**src/rtl/mux_pkg.sv**
```systemverilog
// Shared definitions for the scanning channel multiplexer.
// Mode encoding and the index-width helper used to size channel and dwell counters.
package mux_pkg;

    typedef enum logic {
        MODE_MANUAL = 1'b0,
        MODE_SCAN   = 1'b1
    } mode_e;

    // Ceiling log2, never less than 1, so a counter for a single state still has a bit.
    function automatic int clog2(input int value);
        int w;
        w = 1;
        while ((1 << w) < value) begin
            w = w + 1;
        end
        return w;
    endfunction

endpackage

```
**src/rtl/mux_scan_ctrl.sv**
```systemverilog
// Scan sequencer: dwell counter and scan index, plus a flag that marks the
// first output cycle after the index wrapped from N-1 back to 0.
module mux_scan_ctrl
    import mux_pkg::*;
#(
    parameter int N     = 4,
    parameter int DWELL = 4,
    localparam int SELW = clog2(N)
) (
    input  logic            clk,
    input  logic            rst_n,
    input  logic            en,
    input  logic            mode,
    output logic [SELW-1:0] scan_idx,
    output logic            wrap_nxt
);

    localparam int DWW = clog2(DWELL);

    logic [SELW-1:0] idx_q, idx_d;
    logic [DWW-1:0]  dwell_q, dwell_d;
    logic            wrapped_q, wrapped_d;

    always_comb begin
        idx_d     = idx_q;
        dwell_d   = dwell_q;
        wrapped_d = wrapped_q;
        if (en) begin
            wrapped_d = 1'b0;
            if (mode_e'(mode) == MODE_MANUAL) begin
                idx_d   = '0;
                dwell_d = '0;
            end else if (dwell_q == DWW'(DWELL - 1)) begin
                dwell_d = '0;
                // Wrap at N-1, not at the top of the index range.
                if (idx_q == SELW'(N - 1)) begin
                    idx_d     = '0;
                    wrapped_d = 1'b1;
                end else begin
                    idx_d = idx_q + SELW'(1);
                end
            end else begin
                dwell_d = dwell_q + DWW'(1);
            end
        end
    end

    always_ff @(posedge clk) begin
        if (!rst_n) begin
            idx_q     <= '0;
            dwell_q   <= '0;
            wrapped_q <= 1'b0;
        end else begin
            idx_q     <= idx_d;
            dwell_q   <= dwell_d;
            wrapped_q <= wrapped_d;
        end
    end

    assign scan_idx = idx_q;
    assign wrap_nxt = wrapped_q && (mode_e'(mode) == MODE_SCAN);

endmodule

```
**src/rtl/mux_n_1_scan.sv**
```systemverilog
// Registered N:1 multiplexer with manual channel select or automatic scan.
// Out-of-range manual indices are reported on ch with y_valid low and y zeroed.
module mux_n_1_scan
    import mux_pkg::*;
#(
    parameter int N     = 4,
    parameter int WIDTH = 1,
    parameter int DWELL = 4,
    localparam int SELW = clog2(N)
) (
    input  logic               clk,
    input  logic               rst_n,
    input  logic [N*WIDTH-1:0] din,
    input  logic [SELW-1:0]    sel,
    input  logic               mode,
    input  logic               en,
    output logic [WIDTH-1:0]   y,
    output logic               y_valid,
    output logic [SELW-1:0]    ch,
    output logic               wrap
);

    logic [SELW-1:0]  scan_idx;
    logic             wrap_nxt;
    logic [SELW-1:0]  eff_idx;
    logic             in_range;
    logic [WIDTH-1:0] sel_data;

    logic [WIDTH-1:0] y_q, y_d;
    logic             valid_q, valid_d;
    logic [SELW-1:0]  ch_q, ch_d;
    logic             wrap_q, wrap_d;

    mux_scan_ctrl #(
        .N     (N),
        .DWELL (DWELL)
    ) u_scan_ctrl (
        .clk      (clk),
        .rst_n    (rst_n),
        .en       (en),
        .mode     (mode),
        .scan_idx (scan_idx),
        .wrap_nxt (wrap_nxt)
    );

    always_comb begin
        eff_idx  = (mode_e'(mode) == MODE_SCAN) ? scan_idx : sel;
        in_range = ({1'b0, eff_idx} < (SELW + 1)'(N));
        sel_data = '0;
        for (int k = 0; k < N; k++) begin
            if (eff_idx == SELW'(k)) begin
                sel_data = din[k*WIDTH +: WIDTH];
            end
        end
    end

    always_comb begin
        y_d     = y_q;
        valid_d = valid_q;
        ch_d    = ch_q;
        wrap_d  = 1'b0;
        if (en) begin
            y_d     = in_range ? sel_data : '0;
            valid_d = in_range;
            ch_d    = eff_idx;
            wrap_d  = wrap_nxt;
        end
    end

    always_ff @(posedge clk) begin
        if (!rst_n) begin
            y_q     <= '0;
            valid_q <= 1'b0;
            ch_q    <= '0;
            wrap_q  <= 1'b0;
        end else begin
            y_q     <= y_d;
            valid_q <= valid_d;
            ch_q    <= ch_d;
            wrap_q  <= wrap_d;
        end
    end

    assign y       = y_q;
    assign y_valid = valid_q;
    assign ch      = ch_q;
    assign wrap    = wrap_q;

endmodule

```
**config.mk**
```make
export PLATFORM = ihp-sg13g2
export DESIGN_NAME = mux_n_1_scan
export DESIGN_NICKNAME = d
export VERILOG_FILES = /design/src/rtl/mux_pkg.sv /design/src/rtl/mux_scan_ctrl.sv /design/src/rtl/mux_n_1_scan.sv
export SDC_FILE = /design/constraint.sdc
export NUM_CORES = 1
export LEC_CHECK = 0
export CAP_MARGIN = 20
export CELL_PAD_IN_SITES_DETAIL_PLACEMENT = 0
export CELL_PAD_IN_SITES_GLOBAL_PLACEMENT = 1
export CORE_AREA = 20 20 83 86
export CTS_BUF_LIST = sg13g2_buf_8
export DETAILED_ROUTE_END_ITERATION = 12
export DIE_AREA = 0 0 103 106
export DONT_BUFFER_PORTS = 1
export PLACE_DENSITY_LB_ADDON = 0.1
export SYNTH_ARGS = -nofsm -noshare
export SYNTH_HDL_FRONTEND = slang
export SYNTH_SLANG_ARGS = --single-unit
export TNS_END_PERCENT = 5
```
**constraint.sdc**
```tcl
create_clock -name clk -period 1.9 [get_ports clk]
set_clock_uncertainty 0.2 [all_clocks]
set_input_delay 0.38 -clock clk [delete_from_list [all_inputs] [get_ports clk]]
set_output_delay 0.38 -clock clk [all_outputs]
set_load 0.01 [all_outputs]
```
# ---- Yosys cells after proc, flatten, opt, wreduce, memory -nomap -nowiden
# Index checks and enable logic that the tools add are counted.
dict set report totals {
  regBits 10
  in_bits 10
  word_cells 32
}
dict set report classes {
  n_eq_ne 6
  n_addsub 2
  reduce_logical 4
  mux 13
}
# op n
set ops {}
lappend ops {{$mux W2} 6}
lappend ops {{$eq A2 B2 Y1 const B} 4}
lappend ops {{$mux W1} 7}
lappend ops {{$add A2 B1 Y2 const B} 2}
lappend ops {{$reduce_and A2 Y1} 2}
lappend ops {{$eq A2 B1 Y1 const B} 1}
lappend ops {{$logic_not A2 Y1} 1}
lappend ops {{$ne A2 B1 Y1 const B} 1}
lappend ops {{$logic_and A1 B1 Y1} 1}

# ---- Logic depth before layout (Yosys ltp)
dict set report logic_depth {
  word_depth 6
  mapped_depth 5
}

# ---- By module
# A second synthesis with hierarchy kept.
dict set report hier_totals {
  cells_unflattened 67
  area_unflattened_um2 1014.2
}
# mod area_per_inst_um2 cells_per_inst n_inst
set by_module_without_submodules {}
lappend by_module_without_submodules {mux_n_1_scan 508.0 33 1}
lappend by_module_without_submodules {mux_scan_ctrl 506.2 34 1}

# ---- Least setup slack after synthesis
# OpenSTA, ideal clock, no wires.
dict set report synth_path {
  path_kind {input-to-reg}
  startpoint {in mode}
  endpoint {reg y_q (netlist: y)}
  stages 4
  required_time_ns 1.577
  slack_ns 0.800
  t_arrival_ns 0.777
  path_cell_list {mux2_2 -> mux2_1 -> nor2_2 -> a21oi_1}
}
dict set report synth_between {
  elab_chain_len 6
  elab_cells_between_ends 9
  classes_between {3 x eq/ne; 5 x mux; 1 x reduce/logical}
}
# element line
set synth_rtl {}
lappend synth_rtl {{start, declared} mux_n_1_scan.sv:15} ;# input logic mode,
lappend synth_rtl {{$mux W2 *} mux_n_1_scan.sv:47} ;# eff_idx = (mode_e'(mode) == MODE_SCAN) ? scan_idx : sel;
lappend synth_rtl {{$logic_not A2 Y1} mux_n_1_scan.sv:51} ;# if (eff_idx == SELW'(k)) begin
lappend synth_rtl {{$mux W1 (3 in series)} mux_n_1_scan.sv:51}
lappend synth_rtl {{$mux W1 *} mux_n_1_scan.sv:51}
lappend synth_rtl {{end signal, assigned} mux_n_1_scan.sv:77} ;# y_q <= y_d;
lappend synth_rtl {{end, declared} mux_n_1_scan.sv:29} ;# logic [WIDTH-1:0] y_q, y_d;
# Every way passes the cells marked *; elsewhere a longest branch is shown, timed or not.
# A chain may end at the register's enable or synchronous reset.

# ---- Final worst setup path
# Ends and elaborated chain as after synthesis.

==> results.sh <==
export IMPL_drt_iter0_drc=10
export IMPL_dr_wl_metal4_um=17
export IMPL_yosysWarningCount=1
export IMPL_hold_path_class="flip-flop to flip-flop"
export IMPL_maxSlewHeadroom_pct=95.13
export IMPL_clkLatencyLatePin_ps=120
export IMPL_finalSetupViolations=0
export IMPL_nets=79
export IMPL_grt_ovfl_total=0
export IMPL_cp_slowest_cell="mux2_2"
export IMPL_syn_to_final_growth_pct=11.81
export IMPL_avgSynthCellArea_um2=17.01
export IMPL_critPathKind="input pin to flip-flop"
export IMPL_status="complete, no violations"
export IMPL_clkSinkCount=10
export IMPL_cts_resized_gates=0
export IMPL_fin_crit_sh_pct=52.78
export IMPL_endpoint_kind="flip-flop"
export IMPL_wl_um=1797
export IMPL_num_antenna_cells=0
export IMPL_post_route_min_period_ps=1003
export IMPL_ys_types=21
export IMPL_grt_max_degree=12
export IMPL_leakage_uw=0.1721
export IMPL_die_x_um=103
export IMPL_dpl_hpwl_um=1407
export IMPL_peakVddDrop_mv=0.9799
export IMPL_ant_nets=0
export IMPL_die_h_um=106
export IMPL_path_clk_slew_ps=30
export IMPL_fin_util_pct=28.22
export IMPL_ys_seq_area_share_pct=51.43
export IMPL_cts_hold_buffers=0
export IMPL_drt_first_pass_iters=4
export IMPL_globalplace_congestion=0.4698
export IMPL_htree_levels=1
export IMPL_drcViolationCount=0
export IMPL_syn_cell_area_um2=952.6
export IMPL_finalMaxSlewViolations=0
export IMPL_worst_slew_pin_slew_ps=122.2
export IMPL_viasPerCell=5.970
export IMPL_wl_metal2_um=939
export IMPL_crit_fanout=6
export IMPL_coreArea_um2=3774
export IMPL_clockRootBuffer="buf_8"
export IMPL_fin_tns_setup_ps=0
export IMPL_pin_count=15
export IMPL_rsz0062_at_grt="false"
export IMPL_fmax_mhz=997.2
export IMPL_port_buffers=0
export IMPL_start_util_pct=25.24
export IMPL_design_die_area_um2=10920
export IMPL_cp_start_kind="input pin"
export IMPL_tap_cells=0
export IMPL_worst_ep_required_time_ps=1700
export IMPL_drive_gt1_share_pct=10.45
export IMPL_maxCapViolations=0
export IMPL_synth_cells=56
export IMPL_cpPeakStageDelay_ps=180
export IMPL_cts_buffers=3
export IMPL_wl_metal3_um=841
export IMPL_cts_setup_buffers=0
export IMPL_crit_chain="mux2_2 > mux2_1 > nor2_2 > a21oi_1"
export IMPL_clk_path_buf_depth=2
export IMPL_layout_common_cells="10 x dfrbpq_1, 10 x tiehi, 6 x nor2_1"
export IMPL_fanout_violations=0
export IMPL_hold_viol_final=0
export IMPL_ys_seq_elements=10
export IMPL_gr_usage_all_layers_pct=2.620
export IMPL_grt_pass1_wl_um=2808
export IMPL_critical_path_arrival_ps=810
export IMPL_row_count=16
export IMPL_cts_tree="done"
export IMPL_powerDensity_nw_per_um2=462.5
export IMPL_routedWlPerCell_um=26.82
export IMPL_grt_pass1_vias=422
export IMPL_vias=400
export IMPL_antenna_found_initial=0
## worst max-delay path: cells and delay by family
family	cells	cell delay, ps
AO/OA/AOI/OAI	1	50
AND/OR/NAND/NOR	1	40
multiplexers	2	330
## registers in the layout (all words and copies together) (netlist names)
name and flops:
u_scan_ctrl.dwell_q 2, y_valid 1, y 1, u_scan_ctrl.scan_idx 2
ch 2, u_scan_ctrl.wrapped_q 1, wrap 1
## stage by stage
step           instance area [µm²]  power (µW)  hold slack (ps)  std cells  worst slack, ps
2_1_floorplan                 1018       322.9            58.80         65            799.6
3_3_place_gp                 994.3       324.7            77.20         64            782.7
3_5_place_dp                 994.3       324.7            70.64         64            759.1
4_1_cts                       1065       500.3            78.08         67            893.9
5_1_grt                       1065       513.5            95.27         67            840.5
6_report                      1065       492.6            76.15         67            897.2
## per-layer routing
layer | share of wire, % | vias to the layer above | global-route usage (%)
Metal1 | - | 211 | -
Metal3 | 47 | 6 | 3.950
Metal2 | 52 | 183 | 6.989
Metal4 | 0.95 | 0 | 0
Metal5 | 0 | - | 0
## Yosys cell counts
cell,number,area (µm²)
nor3_1,2,18.14
a22oi_1,2,21.70
or2_1,2,18.14
nor2b_1,2,18.14
a21oi_1,4,36.29
buf_8,1,23.59
nand3_1,2,18.14
nand4_1,1,10.89
inv_1,4,21.77
mux2_1,1,18.14
nand2_1,3,21.77
nand3b_1,1,12.70
tiehi,1,7.258
o21ai_1,4,36.29
nor2_2,1,10.89
nor2_1,6,43.55
mux2_2,3,59.88
dfrbpq_1,10,489.9
and2_1,2,18.14
nand2b_1,1,9.072
and3_1,3,38.10
## final timing paths
path	cells past startpoint	slack [ps]	startpoint	endpoint
max	4	900	mode	y$_SDFFE_PN0P_
min reg2reg	1	80	u_scan_ctrl.wrapped_q$_SDFFE_PN0P_	wrap$_SDFF_PN0_
min	1	80	u_scan_ctrl.wrapped_q$_SDFFE_PN0P_	wrap$_SDFF_PN0_
max reg2reg	4	950	y$_SDFFE_PN0P_	y$_SDFFE_PN0P_
## cells by family (layout without fill, tap and decap cells)
group	count (synthesis)	count (layout)	share of synthesized area, %
compound gates	10	10	9.898
flops	10	10	51.43
mux	4	4	8.191
simple gates	26	26	24.95
other cells	1	10	0.7620
buf+inv	5	7	4.762
## cell type report
cell class,instances,area [µm²]
clock buffer,3,70.76
fill,261,2709
inverter,4,21.77
multi-input combinational,40,410.1
sequential,10,489.9
tie,10,72.58
## power by group
part	switching, µW	internal, µW	total (µW)
Sequential	4.93	294	299
Combinational	11.8	11.0	22.8
Clock	54.2	116	170
Total	71.0	421	493
Power figures use the tool's default switching activity.
